<file path="src/rtl/adc16dv160_input_common_pkg.sv">
// adc16dv160_input_common: shared constants for the ADC16DV160 input AXI4-Lite slave.
// Holds the register byte offsets, SR bit positions, AXI response codes and
// the read-side FSM state type. Used by both the read and write logic.
package adc16dv160_input_common;

  localparam int unsigned AXI_DATA_W = 32;
  localparam int unsigned AXI_ADDR_W = 32;
  localparam int unsigned OFFSET_W   = 8;

  // Register byte offsets within the 256-byte window
  localparam logic [OFFSET_W-1:0] AXI_ADDR_CR           = 8'h00;
  localparam logic [OFFSET_W-1:0] AXI_ADDR_DSIZE        = 8'h04;
  localparam logic [OFFSET_W-1:0] AXI_ADDR_SR           = 8'h08;
  localparam logic [OFFSET_W-1:0] AXI_ADDR_LS_START_THR = 8'h0C;
  localparam logic [OFFSET_W-1:0] AXI_ADDR_LS_STOP_THR  = 8'h10;
  localparam logic [OFFSET_W-1:0] AXI_ADDR_LS_N_START   = 8'h14;
  localparam logic [OFFSET_W-1:0] AXI_ADDR_LS_N_STOP    = 8'h18;
  localparam logic [OFFSET_W-1:0] AXI_ADDR_EVCNT        = 8'h1C;

  // SR bit positions
  localparam int unsigned SR_BUSY_BIT = 0;
  localparam int unsigned SR_DONE_BIT = 1;
  localparam int unsigned SR_OVF_BIT  = 2;

  localparam logic [1:0] RESP_OKAY   = 2'b00;
  localparam logic [1:0] RESP_SLVERR = 2'b10;

  typedef enum logic {
    S_IDLE = 1'b0,
    S_RESP = 1'b1
  } rd_state_e;

endpackage

</file>
<file path="src/rtl/adc16dv160_input_evcnt.sv">
// adc16dv160_input_evcnt: saturating 32-bit event counter with clear-on-read.
// An event in the same cycle as a clear wins: the count restarts at 1.
// Ports:
//   clk, rst   clock, asynchronous active-high reset
//   evt_i      single-cycle event pulse
//   clr_i      clear request (read handshake of EVCNT)
//   cnt_o      registered count value
module adc16dv160_input_evcnt
  import adc16dv160_input_common::*;
(
  input  logic                  clk,
  input  logic                  rst,
  input  logic                  evt_i,
  input  logic                  clr_i,
  output logic [AXI_DATA_W-1:0] cnt_o
);

  logic [AXI_DATA_W-1:0] cnt_q;
  logic [AXI_DATA_W-1:0] cnt_d;

  // Next count: event beats clear, saturating at all-ones
  always_comb begin
    cnt_d = cnt_q;
    if (evt_i) begin
      if (clr_i) begin
        cnt_d = AXI_DATA_W'(1);
      end else if (cnt_q != '1) begin
        cnt_d = cnt_q + AXI_DATA_W'(1);
      end
    end else if (clr_i) begin
      cnt_d = '0;
    end
  end

  always_ff @(posedge clk or posedge rst) begin
    if (rst) begin
      cnt_q <= '0;
    end else begin
      cnt_q <= cnt_d;
    end
  end

  assign cnt_o = cnt_q;

endmodule

</file>
<file path="src/rtl/adc16dv160_input_read.sv">
// adc16dv160_input_read: AXI4-Lite read responder for the ADC16DV160 input block.
// Returns CR/DSIZE/threshold readbacks, a status register with sticky done/ovf
// bits and an overflow event counter; SR and EVCNT clear on read.
// Optional feature macro: ADC16DV160_INPUT_RD_SLVERR_EN (unmapped -> SLVERR).
// Ports:
//   ACLK, ARESET                   clock, asynchronous active-high reset
//   ARADDR/ARVALID/ARREADY         AXI read address channel
//   RDATA/RRESP/RVALID/RREADY      AXI read data channel
//   dsize, cr_*, ls_*              readback values from the write side
//   st_busy, st_done, st_ovf       live busy level, done and overflow pulses
module adc16dv160_input_read
  import adc16dv160_input_common::*;
#(
  parameter int unsigned ADDR_LSB = 2,
  parameter int unsigned DECODE_W = 6
) (
  input  logic                  ACLK,
  input  logic                  ARESET,
  input  logic [AXI_ADDR_W-1:0] ARADDR,
  input  logic                  ARVALID,
  output logic                  ARREADY,
  output logic [AXI_DATA_W-1:0] RDATA,
  output logic [1:0]            RRESP,
  output logic                  RVALID,
  input  logic                  RREADY,
  input  logic [31:0]           dsize,
  input  logic                  cr_test,
  input  logic                  cr_rt,
  input  logic                  cr_ls,
  input  logic [15:0]           ls_start_thr,
  input  logic [15:0]           ls_stop_thr,
  input  logic [31:0]           ls_n_start,
  input  logic [31:0]           ls_n_stop,
  input  logic                  st_busy,
  input  logic                  st_done,
  input  logic                  st_ovf
);

  localparam logic [DECODE_W-1:0] IDX_CR    = DECODE_W'(AXI_ADDR_CR >> ADDR_LSB);
  localparam logic [DECODE_W-1:0] IDX_DSIZE = DECODE_W'(AXI_ADDR_DSIZE >> ADDR_LSB);
  localparam logic [DECODE_W-1:0] IDX_SR    = DECODE_W'(AXI_ADDR_SR >> ADDR_LSB);
  localparam logic [DECODE_W-1:0] IDX_STRT  = DECODE_W'(AXI_ADDR_LS_START_THR >> ADDR_LSB);
  localparam logic [DECODE_W-1:0] IDX_STOP  = DECODE_W'(AXI_ADDR_LS_STOP_THR >> ADDR_LSB);
  localparam logic [DECODE_W-1:0] IDX_NSTRT = DECODE_W'(AXI_ADDR_LS_N_START >> ADDR_LSB);
  localparam logic [DECODE_W-1:0] IDX_NSTOP = DECODE_W'(AXI_ADDR_LS_N_STOP >> ADDR_LSB);
  localparam logic [DECODE_W-1:0] IDX_EVCNT = DECODE_W'(AXI_ADDR_EVCNT >> ADDR_LSB);

  rd_state_e             state_q, state_d;
  logic                  arready_q, arready_d;
  logic                  rvalid_q, rvalid_d;
  logic [AXI_DATA_W-1:0] rdata_q, rdata_d;
  logic [1:0]            rresp_q, rresp_d;
  logic                  done_q, ovf_q;

  logic [DECODE_W-1:0]   key;
  logic [AXI_DATA_W-1:0] rdata_c;
  logic [1:0]            rresp_c;
  logic [AXI_DATA_W-1:0] sr_c;
  logic [AXI_DATA_W-1:0] evcnt;
  logic                  hit_sr_c, hit_ev_c;
  logic                  rd_sr_c, rd_ev_c;
  logic                  ar_hs, r_hs;

  // Address bits outside the decode window are deliberately ignored
  logic unused_addr;
  assign unused_addr = ^{ARADDR[AXI_ADDR_W-1:ADDR_LSB+DECODE_W], ARADDR[ADDR_LSB-1:0]};

  assign key   = ARADDR[ADDR_LSB+DECODE_W-1:ADDR_LSB];
  assign ar_hs = ARVALID & arready_q;
  assign r_hs  = RREADY & rvalid_q;

  // Status register snapshot (pre-clear values)
  always_comb begin
    sr_c              = '0;
    sr_c[SR_BUSY_BIT] = st_busy;
    sr_c[SR_DONE_BIT] = done_q;
    sr_c[SR_OVF_BIT]  = ovf_q;
  end

  // Read data decode
  always_comb begin
    rdata_c  = '0;
    rresp_c  = RESP_OKAY;
    hit_sr_c = 1'b0;
    hit_ev_c = 1'b0;
    case (key)
      IDX_CR:    rdata_c = {28'b0, cr_ls, cr_rt, cr_test, 1'b0};
      IDX_DSIZE: rdata_c = dsize;
      IDX_SR: begin
        rdata_c  = sr_c;
        hit_sr_c = 1'b1;
      end
      IDX_STRT:  rdata_c = {16'b0, ls_start_thr};
      IDX_STOP:  rdata_c = {16'b0, ls_stop_thr};
      IDX_NSTRT: rdata_c = ls_n_start;
      IDX_NSTOP: rdata_c = ls_n_stop;
      IDX_EVCNT: begin
        rdata_c  = evcnt;
        hit_ev_c = 1'b1;
      end
      default: begin
`ifdef ADC16DV160_INPUT_RD_SLVERR_EN
        rresp_c = RESP_SLVERR;
`else
        rresp_c = RESP_OKAY;
`endif
      end
    endcase
  end

  // Read FSM next state and registered-output next values
  always_comb begin
    state_d = state_q;
    rdata_d = rdata_q;
    rresp_d = rresp_q;
    rd_sr_c = 1'b0;
    rd_ev_c = 1'b0;
    case (state_q)
      S_IDLE: begin
        if (ar_hs) begin
          state_d = S_RESP;
          rdata_d = rdata_c;
          rresp_d = rresp_c;
          rd_sr_c = hit_sr_c;
          rd_ev_c = hit_ev_c;
        end
      end
      S_RESP: begin
        if (r_hs) begin
          state_d = S_IDLE;
        end
      end
      default: state_d = S_IDLE;
    endcase
    arready_d = (state_d == S_IDLE);
    rvalid_d  = (state_d == S_RESP);
  end

  always_ff @(posedge ACLK or posedge ARESET) begin
    if (ARESET) begin
      state_q   <= S_IDLE;
      arready_q <= 1'b0;
      rvalid_q  <= 1'b0;
      rdata_q   <= '0;
      rresp_q   <= RESP_OKAY;
    end else begin
      state_q   <= state_d;
      arready_q <= arready_d;
      rvalid_q  <= rvalid_d;
      rdata_q   <= rdata_d;
      rresp_q   <= rresp_d;
    end
  end

  // Sticky status bits: a new event overrides a same-cycle clear
  always_ff @(posedge ACLK or posedge ARESET) begin
    if (ARESET) begin
      done_q <= 1'b0;
      ovf_q  <= 1'b0;
    end else begin
      done_q <= st_done | (done_q & ~rd_sr_c);
      ovf_q  <= st_ovf | (ovf_q & ~rd_sr_c);
    end
  end

  adc16dv160_input_evcnt u_evcnt (
    .clk   (ACLK),
    .rst   (ARESET),
    .evt_i (st_ovf),
    .clr_i (rd_ev_c),
    .cnt_o (evcnt)
  );

  assign ARREADY = arready_q;
  assign RVALID  = rvalid_q;
  assign RDATA   = rdata_q;
  assign RRESP   = rresp_q;

endmodule

</file>
<file path="config.mk">
export PLATFORM = ihp-sg13g2
export DESIGN_NAME = adc16dv160_input_read
export DESIGN_NICKNAME = d
export VERILOG_FILES = /design/src/rtl/adc16dv160_input_common_pkg.sv /design/src/rtl/adc16dv160_input_evcnt.sv /design/src/rtl/adc16dv160_input_read.sv
export SDC_FILE = /design/constraint.sdc
export NUM_CORES = 1
export LEC_CHECK = 0
export BUFFER_PORTS_ARGS = -buffer_cell sg13g2_buf_2
export CORE_MARGIN = 20
export CORE_UTILIZATION = 51
export CTS_BUF_LIST = sg13g2_buf_8
export DETAILED_ROUTE_END_ITERATION = 12
export HOLD_SLACK_MARGIN = 0.12
export PLACE_DENSITY = 0.84
export SYNTH_ARGS = -nofsm -noshare
export SYNTH_HDL_FRONTEND = slang
export SYNTH_HIERARCHICAL = 1
export SYNTH_SLANG_ARGS = --single-unit
</file>
<file path="constraint.sdc">
create_clock -name ACLK -period 1.6 [get_ports ACLK]
set_clock_uncertainty 0.05 [all_clocks]
set_input_delay 0 -clock ACLK [delete_from_list [all_inputs] [get_ports ACLK]]
set_output_delay 0 -clock ACLK [all_outputs]
set_load 0.01 [all_outputs]
</file>
# Yosys cells after proc, flatten, opt, wreduce, memory -nomap -nowiden
# Index checks and enable logic that the tools add are counted.
# totals
latch_bits,0
mem_count,0
regBits,68
wordCells,43
out_inout_bits,36
mem_bits_rw,0
romBits,0
inputBits,170
# op_classes
shift,0
n_eq_ne,8
mux,14
addsub,1
n_mul,0
bitwise,9
div_mod_pow,0
order_cmp,0
reduce_logical,5
# ops
op,n
one-hot mux 32 bit (8 select lines),1
2-to-1 mux 32 bit,4
adder 32 x 1 -> 32 bit (second input constant),1
inequality test 32 bit (second input constant),1
== test 6 x 3 -> 1 bit (second input constant),4
== test 6 x 2 -> 1 bit (second input constant),2
2-to-1 mux 1 bit,8
== test 6 x 1 -> 1 bit (second input constant),1
zero test 6 bit,1
bitwise AND 1 bit,4
AND reduction 2 bit,2
nonzero test 2 bit,2
inverter 1 bit,3
bitwise OR 1 bit,2
one-hot mux 1 bit (2 select lines),1

# Logic depth before layout (Yosys ltp)
# Gate-level depths: netlist of the first run.
# logic_depth
word_depth,7
mapped_depth,11

# Hierarchy
# The synthesis of the first run kept the hierarchy.
# modules_own_cells
module,cells_per_inst,seq_area_each_um2,instances,area_per_inst_um2
adc16dv160_input_read,272,1763.6,1,4586.8
adc16dv160_input_evcnt,196,1567.6,1,3122.6

# Worst setup path after synthesis of the first run
# OpenSTA, ideal clock, no wires.
# synth_path
kind,register to register
startpoint,register u_evcnt.cnt_q[6] (netlist: u_evcnt/cnt_o[6])
endpoint,register u_evcnt.cnt_q[29] (netlist: u_evcnt/cnt_o[29])
setup_slack_ns,0.283
t_arrival_ns,1.142
setup_ns,0.126
stages_incl_launch_ff,7
path_buffers,1
t_required_ns,1.424
cell_sequence,dfrbpq_1 > nand4_1 > or3_1 > buf_4 > nor4_2 > and4_1 > nor3_1
# synth_via
elab_chain_len,4
# synth_lines
element,line_no,rtl
start: declaration,adc16dv160_input_evcnt.sv:18,logic [AXI_DATA_W-1:0] cnt_q;
start signal: assignment,adc16dv160_input_evcnt.sv:39,cnt_q <= cnt_d;
adder 32 x 1 -> 32 bit,adc16dv160_input_evcnt.sv:28,cnt_d = cnt_q + AXI_DATA_W'(1);
2-to-1 mux 32 bit,adc16dv160_input_evcnt.sv:27,end else if (cnt_q != '1) begin
2-to-1 mux 32 bit,adc16dv160_input_evcnt.sv:25,if (clr_i) begin
2-to-1 mux 32 bit,adc16dv160_input_evcnt.sv:24,if (evt_i) begin
# Parallel ways exist; a longest one is shown, timed or not. The select of a mux whose other input is x is not followed.
# A chain may end at the register's enable or synchronous reset.

# Final worst setup path of the first run
# layout_path
startpoint,input port ARADDR[6]
endpoint,register rdata_q[6] (netlist: RDATA[6])
# layout_via
elab_chain_len,2
# layout_lines
element,line_no,rtl
start: declaration,adc16dv160_input_read.sv:19,"input logic [AXI_ADDR_W-1:0] ARADDR,"
"== test 6 x 3 -> 1 bit, or another cell as far along",adc16dv160_input_read.sv:86,case (key)
one-hot mux 32 bit (8 select lines) *,adc16dv160_input_read.sv:86,
end signal: assignment,adc16dv160_input_read.sv:150,rdata_q <= rdata_d;
end: declaration,adc16dv160_input_read.sv:51,"logic [AXI_DATA_W-1:0] rdata_q, rdata_d;"
# Every way passes the cells marked *; elsewhere a longest branch is shown, timed or not.

==> metrics.csv, run 1 <==
stage,metric,value,unit
status,outcome,"complete, but fails checks",
status,violated checks,"fanout limit, setup timing",
final_layout,Nets,979,
logic_synthesis,Area contributors post-synth,"dfrbpq_1 43%, a22oi_1 6.8%, a221oi_1 6.0%",
grt,largest net degree at the start of global routing,17,
logic_synthesis,number of synthesized register bits,68,
route,detailed router's first-iteration violation count,1093,
logic_synthesis,largest area contributor in the netlist,dfrbpq_1,
power,Max IR drop VDD,8350,uV
power,P_int,0.00431,W
timing,final setup margin,-0.0245,ns
critical_path,WP data required,1.63,ns
timing,final worst-path cycle share,1.02,
cts,level count of the clock H-tree,4,
route,DR vias,6607,
route,Metal3 WL,12.5,mm
final_layout,n_diodes,0,
placement,PortBufs,177,
timing,post-layout min period,1.62,ns
critical_path,Crit path arrival time,1.65,ns
route,DRT Wirelength,36.1,mm
die,die area,0.0266,mm^2
critical_path,Crit path top cell by count,buf_2,
cts,root buf cell,buf_8,
logic_synthesis,Synth Flop Type,dfrbpq_1,
die,row cnt,31,
logic_synthesis,synthesized instance count,468,
grt,vias in the first global route,5653,
timing,max_slew headroom,0.857,
final_layout,area growth from synthesis to layout,51.2,%
final_layout,number of fill cells in the layout,372,
run,max_cap viols,0,
timing,final setup fails,5,
cts,clock slew seen by the registers of the worst setup and hold paths,0.03,ns
cts,CTS tree,built,
critical_path,Setup crit end kind,register,
die,core region area,0.0143,mm^2
route,ANT nets after route,0,
logic_synthesis,sequential share of the synthesized area,0.432,
route,DR DRC count,0,
route,WL Metal2,14.6,mm
timing,Final Slew Violations,0,
power,leakage,312,nW
min_path,Hold Crit Class,input pin to register,
timing,FMAX,0.616,GHz
timing,"Hold Vio Cnt, Final",0,
grt,Tot GR Track Use,0.156,
critical_path,Max stage delay on crit path,0.44,ns
placement,DP HPWL,17.9,mm
critical_path,startpoint types,input pin,
grt,total grt overflow,0,
timing,max-fanout violation count,1,
cts,Worst-Skew Late Latency,0.23,ns
final_layout,share of cells above drive strength 1,0.272,
die,die height,163,um
die,n_taps,0,
critical_path,"Worst Path Class, Setup",input pin to register,
route,routed wl Metal4,8.65,mm
route,Wirelength per Cell,44.0,um
grt,initial antenna violation count,0,
logic_synthesis,Mapped Area,0.00771,mm^2
critical_path,worst-path cell chain,buf_2 > nor2_1 > buf_2 > and3_1 > buf_1 > and2_1 > a221oi_1 > dlygate4sd3_1 > a22oi_1,
power,Switching Share,0.271,
die,Top Ports,206,
timing,Worst Tran Pin Value,0.360,ns
critical_path,CP max stage cell,dlygate4sd3_1,
cts,largest buffer count on any clock path,2,
logic_synthesis,Synth cell types,33,
logic_synthesis,yosys warns,4,
power,Power Density,507,mW/mm^2
grt,first-pass GRT wire length,45.0,mm
die,Die Width,163,um
power,Reg power frac,0.519,
placement,GP Congestion,0.569,
critical_path,CP max FO,7,
power,combinational share of power,0.247,
route,DR pass1 iterations,5,
timing,Setup TNS,-0.0720,ns
cts,CTS Sinks,68,
power,Psw,0.00160,W
logic_synthesis,top cell type's share of synthesized area,0.432,
logic_synthesis,Syn Area/Cell,16.5,um^2
die,initial core utilization,0.538,
route,DR vias/cell,8.07,
power,Clk pwr share,0.234,
critical_path,Crit path max-delay family,buffers and inverters,
cts,clock buffer count from CTS,17,
final_layout,final core utilization,0.813,
critical_path,WP buf/inv,4,
-- layout make-up --
cell class / count / area [um^2] / share of cell area
inverters: 36 / 196 / 0.0168
multi-input cells: 327 / 3660 / 0.314
clock buffers: 17 / 401 / 0.0344
flip-flops and latches: 68 / 3330 / 0.286
tie cells: 2 / 14.5 / 0.00125
repair buffers: 357 / 3990 / 0.342
clock inverters: 12 / 65.3 / 0.00560
-- flip-flops by register name (all words and copies together) (netlist names) --
register       flops
ARREADY            1
done_q             1
ovf_q              1
u_evcnt/cnt_o     32
RDATA             32
RVALID             1
-- final timing paths --
check,startpoint,to,slack [ns],cells after the start
worst max-delay path,ARADDR[6],RDATA[6],-0.02,9
worst min-delay path,ls_start_thr[10],RDATA[10],0.15,4
worst max register to register,u_evcnt/cnt_o[24],u_evcnt/cnt_o[29],-0.01,5
worst min register to register,u_evcnt/cnt_o[2],u_evcnt/cnt_o[2],0.27,1
max in group asynchronous,ARESET,RDATA[30],0.51,5
min in group asynchronous,ARESET,u_evcnt/cnt_o[23],0.40,3
-- cells in the final DEF (no fill, tap or decap), drive strengths merged, types with 3 or more instances in the layout --
cell,netlist,layout
inv,36,48
dfrbpq,68,68
a21oi,38,38
nor2b,14,14
nand4,10,10
nor2,23,23
a22oi,48,48
nand3,19,19
nor4,13,13
o21ai,11,11
a21o,22,22
a221oi,32,32
mux2,20,20
nor3,20,20
buf,36,266
and3,7,7
and2,22,22
nand2,9,9
or3,3,3
and4,8,8
dlygate4sd3,0,107
-- timing repair --
action | in CTS | in global routing
resized for setup | 0 | 20
hold buffers | 108 | 3
setup buffers | 0 | 13
endpoints found under the setup margin | 0 | 29
endpoints found under the hold margin | 42 | 3
-- worst register-to-register path, stage by stage (launching register included) --
cell and delay [ns]:
dfrbpq_1 0.28, nand4_1 0.28, or2_1 0.18, nor4_2 0.30
a21oi_1 0.16, nor3_1 0.20
-- metal layers --
layer,track usage,vias up,share of wire
Metal2,0.420,3072,0.40
Metal1,-,2504,-
Metal4,0.0498,61,0.24
Metal3,0.190,970,0.35
Metal5,0,-,0.010
-- Yosys cell counts, types with 2 or more instances --
cell / number
dfrbpq_1: 68
nor4_2: 3
o21ai_1: 11
nor2b_1: 13
nand3_1: 19
buf_2: 8
or3_1: 3
a221oi_1: 32
nand4_1: 10
nand2_1: 9
nor3_2: 2
a21o_1: 22
buf_4: 4
a22oi_1: 48
nor2_1: 21
or2_1: 2
nand2b_1: 2
and2_1: 22
or4_1: 2
nor2_2: 2
buf_1: 12
and3_1: 7
and4_1: 8
a21oi_1: 38
inv_1: 36
nor4_1: 10
nor3_1: 18
buf_8: 10
xnor2_1: 2
mux2_1: 20
buf_16: 2
-- stage by stage --
step	hold WS, ns	instance area (um^2)	total power [W]	setup slack (ns)	instances
after CTS	0.133	11500	0.00554	0.0344	806
after global placement	0.121	9240	0.00398	0.195	669
final	0.154	11700	0.00591	-0.0245	819
after floorplan	0.0403	7720	0.00352	0.283	469
after global routing	0.168	11700	0.00604	-0.113	819
after detailed placement	0.119	9240	0.00405	0.109	669
-- cells by family after synthesis --
group                     after synthesis  synth area share
AOI/OAI and AO/OA                     151             0.222
xor gates and xnor gates                2           0.00377
buffers and inverters                  72            0.0960
DFF                                    68             0.432
muxes                                  20            0.0471
other                                   1          0.000941
and+or+nand+nor                       154             0.198
-- power groups by stage --
stage          sequential, W  clock (W)  combinational, W
2_1_floorplan        0.00303          0          0.000486
3_3_place_gp         0.00300          0          0.000987
3_5_place_dp         0.00302          0           0.00103
4_1_cts              0.00300    0.00130           0.00123
5_1_grt              0.00308    0.00143           0.00152
6_report             0.00307    0.00138           0.00146
Power figures use the tool's default switching activity.
==> inputs of run 2 (changes only) <==
Settings changed: CORE_UTILIZATION 51 to 50, CTS_BUF_LIST sg13g2_buf_8 to not set, PLACE_DENSITY 0.84 to not set, PLACE_DENSITY_LB_ADDON set to 0.25.
==> run 2 against run 1 <==
The run still ends with fanout limit, setup timing unresolved. Count of clock-buffer cells in the layout did not move. Global-route usage fell by 2.7 points. Critical path depth did not move. Combinational power fell by 4%. Via count fell by 14%. Power fell by 2.5%. Register-to-register slack barely moved. Sequential share of layout area rose by 0.22 points. Sequential power barely moved. Critical path type unchanged. Largest power group unchanged. Highest routed layer unchanged.
==> metrics.csv, run 2 (synthesis results as in run 1) <==
stage,metric,value,unit,change
die,n_taps,0,,unchanged
route,DR DRC count,0,,unchanged
cts,clock buffer count from CTS,17,,unchanged
route,DR vias,5679,,was 6607
critical_path,Crit path arrival time,1.77,ns,was 1.65 ns
grt,total grt overflow,0,,unchanged
route,DR vias/cell,6.97,,was 8.07
die,Die Width,164,um,was 163 um
die,Top Ports,206,,unchanged
cts,largest buffer count on any clock path,2,,unchanged
cts,level count of the clock H-tree,4,,unchanged
timing,final setup margin,-0.0154,ns,was -0.0245 ns
cts,root buf cell,buf_4,,was buf_8
cts,clock slew seen by the registers of the worst setup and hold paths,0.04,ns,was 0.03 ns
placement,DP HPWL,17.8,mm,was 17.9 mm
critical_path,"Worst Path Class, Setup",input pin to register,,unchanged
power,leakage,331,nW,was 312 nW
cts,Worst-Skew Late Latency,0.33,ns,was 0.23 ns
timing,"Hold Vio Cnt, Final",0,,unchanged
timing,FMAX,0.619,GHz,was 0.616 GHz
power,Power Density,498,mW/mm^2,was 507 mW/mm^2
die,core region area,0.0150,mm^2,was 0.0143 mm^2
timing,Setup TNS,-0.0256,ns,was -0.0720 ns
critical_path,CP max stage cell,dlygate4sd3_1,,unchanged
route,DRT Wirelength,28.5,mm,was 36.1 mm
critical_path,Setup crit end kind,register,,unchanged
final_layout,"most common cell after layout, fill and taps aside",buf_2,,unchanged
placement,GP Congestion,0.488,,was 0.569
timing,final setup fails,2,,was 5
final_layout,Nets,975,,was 979
timing,final worst-path cycle share,1.01,,was 1.02
grt,largest net degree at the start of global routing,17,,unchanged
grt,initial antenna violation count,0,,unchanged
critical_path,WP buf/inv,5,,was 4
critical_path,Crit path max-delay family,buffers and inverters,,unchanged
timing,Worst Tran Pin Value,0.420,ns,was 0.360 ns
die,die area,0.0270,mm^2,was 0.0266 mm^2
die,die height,164,um,was 163 um
grt,vias in the first global route,5188,,was 5653
route,ANT nets after route,0,,unchanged
route,Wirelength per Cell,35.0,um,was 44.0 um
timing,Final Slew Violations,0,,unchanged
timing,post-layout min period,1.62,ns,about the same
die,row cnt,32,,was 31
die,initial core utilization,0.515,,was 0.538
cts,CTS tree,built,,unchanged
timing,max_slew headroom,0.833,,was 0.857
run,max_cap viols,0,,unchanged
timing,WHS,0.175,ns,was 0.154 ns
final_layout,share of cells above drive strength 1,0.276,,was 0.272
critical_path,startpoint types,input pin,,unchanged
critical_path,CP max FO,8,,was 7
grt,first-pass GRT wire length,38.4,mm,was 45.0 mm
placement,PortBufs,177,,unchanged
cts,CTS Sinks,68,,unchanged
critical_path,WP data required,1.76,ns,was 1.63 ns
grt,Tot GR Track Use,0.129,,was 0.156
critical_path,worst-path cell chain,buf_2 > nor3_2 > buf_1 > and3_1 > buf_2 > a221oi_1 > dlygate4sd3_1 > a22oi_1 > dlygate4sd3_1,,was buf_2 > nor2_1 > buf_2 > and3_1 > buf_1 > and2_1 > a221oi_1 > dlygate4sd3_1 > a22oi_1
final_layout,n_diodes,0,,unchanged
route,DR pass1 iterations,4,,was 5
final_layout,"leading cell types in the layout, fill and taps excluded","192 x buf_2, 106 x dlygate4sd3_1, 68 x dfrbpq_1",,"was 185 x buf_2, 107 x dlygate4sd3_1, 68 x dfrbpq_1"
final_layout,number of fill cells in the layout,562,,was 372
final_layout,Finished Layout Cells,815,,was 819
power,Max IR drop VDD,13100,uV,was 8350 uV
final_layout,area growth from synthesis to layout,50.0,%,was 51.2%
timing,max-fanout violation count,1,,unchanged
route,detailed router's first-iteration violation count,730,,was 1093
placement,placed instance count,674,,was 669
status,outcome,"complete, but fails checks",,unchanged
status,violated checks,"fanout limit, setup timing",,unchanged
critical_path,Max stage delay on crit path,0.40,ns,was 0.44 ns
min_path,Hold Crit Class,input pin to register,,unchanged
[run 2: cell types whose count changed in the layout (fill, tap and decap cells not counted)]
cell,change
and3_1,-2
and3_2,+2
and4_1,+1
and4_2,-1
buf_1,-7
buf_2,+7
buf_4,-1
buf_8,-2
dlygate4sd3_1,-1
nor4_1,+2
nor4_2,-2
or3_1,+1
or3_2,-1
[run 2: worst paths after layout]
path / from / end / slack (ns) / cells after the start
max: ARADDR[3] / RDATA[13] / -0.02 / 9
min: ARADDR[2] / RDATA[7] / 0.18 / 4
max reg2reg: RVALID / RDATA[10] / -0.01 / 8
min reg2reg: RDATA[0] / RDATA[0] / 0.26 / 2
max in group asynchronous: ARESET / RDATA[12] / 0.57 / 5
min in group asynchronous: ARESET / u_evcnt/cnt_o[23] / 0.28 / 3
[run 2: cell type report]
| type | instances | area, um^2 | share of cell area |
|---|---|---|---|
| flip-flops and latches | 68 | 3330 | 0.288 |
| multi-input cells | 327 | 3630 | 0.314 |
| tie cells | 2 | 14.5 | 0.00126 |
| inverters | 36 | 196 | 0.0169 |
| clock inverters | 12 | 65.3 | 0.00565 |
| repair buffers | 353 | 3930 | 0.340 |
| clock buffers | 17 | 392 | 0.0339 |
[run 2: worst reg2reg max path: stages, from the launching register on]
cell and delay, ns:
dfrbpq_1 0.20, inv_1 0.10, nand3_1 0.13, buf_4 0.13
buf_2 0.12, buf_2 0.13, a221oi_1 0.13, dlygate4sd3_1 0.43
a22oi_1 0.07
[run 2: where the power goes]
part,internal [W],switching [W]
Combinational,0.000709,0.000695
Clock,0.000776,0.000540
Sequential,0.00281,0.000223
[run 2: metal layers]
layer,GRT usage,up-vias,routed length [um]
Metal1,-,2497,-
Metal2,0.360,2692,14200
Metal3,0.166,481,10600
Metal4,0.0161,9,3630
Metal5,0,-,50
[run 2: timing repair]
| item | CTS | global route |
|---|---|---|
| endpoints found under the setup margin | 0 | 18 |
| resized for setup | 0 | 15 |
| endpoints found under the hold margin | 51 | 3 |
| hold buffers | 105 | 4 |
| setup buffers | 0 | 5 |
[run 2: through the flow]
| step | area (um^2) | power, W | utilization | worst slack, ns |
|---|---|---|---|---|
| 3_3_place_gp | 9300 | 0.00399 | 0.621 | 0.171 |
| 6_report | 11600 | 0.00576 | 0.772 | -0.0154 |
| 2_1_floorplan | 7720 | 0.00352 | - | 0.283 |
| 5_1_grt | 11600 | 0.00594 | 0.772 | -0.0809 |
| 3_5_place_dp | 9300 | 0.00403 | 0.621 | 0.137 |
| 4_1_cts | 11500 | 0.00556 | 0.766 | 0.0222 |
==> inputs of run 3 (changes only) <==
Settings changed: PLACE_DENSITY set to 0.83, PLACE_DENSITY_LB_ADDON 0.25 to not set.
==> run 3 against run 2 <==
The run still ends with fanout limit, setup timing unresolved. Worst hold slack better by 0.049 ns. Cell count shrank 0.86%. Power increased by 0.64%. Sequential power about the same. Utilization decreased by 0.79 points. Non-clock buffer count fell by 7. Critical path depth decreased by 1. Fmax increased by 0.91%. Register-to-register slack hardly changed. Largest cell class unchanged.
==> metrics.csv, run 3 (synthesis results as in run 1) <==
stage,metric,value,unit,change
status,outcome,"complete, but fails checks",,unchanged
status,violated checks,"fanout limit, setup timing",,unchanged
grt,vias in the first global route,5491,,was 5188
critical_path,r2r endpoint,RDATA[8],,was RDATA[10]
cts,clock buffer count from CTS,17,,unchanged
timing,Final Slew Violations,0,,unchanged
timing,post-layout min period,1.60,ns,was 1.62 ns
grt,largest net degree at the start of global routing,17,,unchanged
grt,initial antenna violation count,0,,unchanged
final_layout,Nets,968,,was 975
critical_path,R2R depth,8,,unchanged
die,core region area,0.0150,mm^2,unchanged
route,detailed router's first-iteration violation count,851,,was 730
die,initial core utilization,0.515,,unchanged
timing,final setup fails,1,,was 2
critical_path,R2R Path Start,RVALID,,unchanged
route,Wirelength per Cell,39.4,um,was 35.0 um
cts,CTS Sinks,68,,unchanged
timing,final worst-path cycle share,1.00,,was 1.01
cts,root buf cell,buf_4,,unchanged
critical_path,Setup crit end kind,register,,unchanged
critical_path,Crit path arrival time,1.76,ns,was 1.77 ns
timing,max_slew headroom,0.868,,was 0.833
timing,Setup TNS,-0.000813,ns,was -0.0256 ns
min_path,hold path cells,5,,was 4
placement,DP HPWL,17.5,mm,was 17.8 mm
final_layout,"leading cell types in the layout, fill and taps excluded","189 x buf_2, 104 x dlygate4sd3_1, 68 x dfrbpq_1",,"was 192 x buf_2, 106 x dlygate4sd3_1, 68 x dfrbpq_1"
timing,max-fanout violation count,1,,unchanged
final_layout,n_diodes,0,,unchanged
route,DR DRC count,0,,unchanged
timing,FMAX,0.625,GHz,was 0.619 GHz
critical_path,"Worst Path Class, Setup",register to register,,was input pin to register
cts,level count of the clock H-tree,4,,unchanged
final_layout,"most common cell after layout, fill and taps aside",buf_2,,unchanged
route,DR vias,6153,,was 5679
min_path,Hold Crit Class,input pin to register,,unchanged
min_path,Hold Startpoint,ARADDR[2],,unchanged
cts,clock slew seen by the registers of the worst setup and hold paths,0.04,ns,about the same
grt,first-pass GRT wire length,42.7,mm,was 38.4 mm
power,Power Density,506,mW/mm^2,was 498 mW/mm^2
die,die height,164,um,unchanged
power,leakage,348,nW,was 331 nW
critical_path,WP data required,1.76,ns,about the same
timing,final setup margin,-0.000813,ns,was -0.0154 ns
power,Max IR drop VDD,20800,uV,was 13100 uV
cts,CTS tree,built,,unchanged
route,ANT nets after route,0,,unchanged
route,DRT Wirelength,31.8,mm,was 28.5 mm
placement,Area after DPL,0.00923,mm^2,was 0.00930 mm^2
final_layout,post-route cell area,0.0114,mm^2,was 0.0116 mm^2
timing,"Hold Vio Cnt, Final",0,,unchanged
critical_path,startpoint types,register,,was input pin
final_layout,number of fill cells in the layout,500,,was 562
route,DR vias/cell,7.62,,was 6.97
die,Top Ports,206,,unchanged
grt,Tot GR Track Use,0.146,,was 0.129
cts,largest buffer count on any clock path,2,,unchanged
die,row cnt,32,,unchanged
final_layout,share of cells above drive strength 1,0.271,,was 0.276
min_path,Worst Hold Endpoint,RDATA[27],,was RDATA[7]
die,die area,0.0270,mm^2,unchanged
final_layout,area growth from synthesis to layout,48.4,%,was 50.0%
critical_path,CP max FO,7,,was 8
route,DR pass1 iterations,5,,was 4
die,Die Width,164,um,unchanged
die,n_taps,0,,unchanged
grt,total grt overflow,0,,unchanged
critical_path,r2r setup slk,-0.0008,ns,was -0.01 ns
placement,GP Congestion,0.490,,was 0.488
cts,Worst-Skew Late Latency,0.34,ns,was 0.33 ns
placement,PortBufs,177,,unchanged
timing,Worst Tran Pin Value,0.330,ns,was 0.420 ns
run,max_cap viols,0,,unchanged
[run 3: worst max-delay path by stage]
stage / startpoint / end / slack, ns / depth (start not counted)
floorplan: u_evcnt/cnt_o[6] / u_evcnt/cnt_o[29] / 0.28 / 6
global placement: u_evcnt/cnt_o[10] / u_evcnt/cnt_o[23] / 0.17 / 6
detailed placement: u_evcnt/cnt_o[10] / u_evcnt/cnt_o[23] / 0.1 / 6
CTS: u_evcnt/cnt_o[10] / u_evcnt/cnt_o[23] / 0.004 / 6
global route: RVALID / RDATA[8] / -0.07 / 8
finish: RVALID / RDATA[8] / -0.0008 / 8
[run 3: area by class of cell]
cell class / instances / area, um^2 / share of cell area
repair buffers: 346 / 3810 / 0.333
multi-input cells: 327 / 3640 / 0.318
flip-flops and latches: 68 / 3330 / 0.291
clock buffers: 17 / 392 / 0.0342
inverters: 36 / 196 / 0.0171
clock inverters: 12 / 65.3 / 0.00571
tie cells: 2 / 14.5 / 0.00127
[run 3: repair_timing]
action,CTS,global route
setup buffers,0,6
endpoints found under the hold margin,70,0
hold buffers,106,0
setup endpoints to repair,0,34
resized for setup,0,7
[run 3: per-stage QoR]
| step | setup WS, ns | hold WS [ns] | power (W) | std cells | utilization |
|---|---|---|---|---|---|
| after floorplan | 0.283 | 0.0403 | 0.00352 | 469 | - |
| after global placement | 0.175 | 0.107 | 0.00398 | 669 | 0.616 |
| after detailed placement | 0.0993 | 0.113 | 0.00402 | 669 | 0.616 |
| after CTS | 0.00401 | 0.157 | 0.00555 | 804 | 0.762 |
| after global routing | -0.0745 | 0.213 | 0.00597 | 808 | 0.764 |
| final | -0.000813 | 0.224 | 0.00580 | 808 | 0.764 |
[run 3: per-layer routing]
metal / wire, um / vias up / track usage
Metal5: 188 / - / 0
Metal4: 6150 / 25 / 0.0381
Metal3: 11500 / 755 / 0.179
Metal2: 14000 / 2892 / 0.398
Metal1: - / 2481 / -
[run 3: critical path, stage by stage, from the launching register on]
cell and delay (ns):
dfrbpq_1 0.20, inv_1 0.08, nand3_1 0.09, buf_4 0.10, buf_4 0.10, buf_1 0.16
a221oi_1 0.16, dlygate4sd3_1 0.44, a22oi_1 0.08
[run 3: power breakdown]
| group | internal [W] | switching [W] |
|---|---|---|
| logic | 0.000716 | 0.000701 |
| registers | 0.00281 | 0.000242 |
| clock network | 0.000777 | 0.000545 |
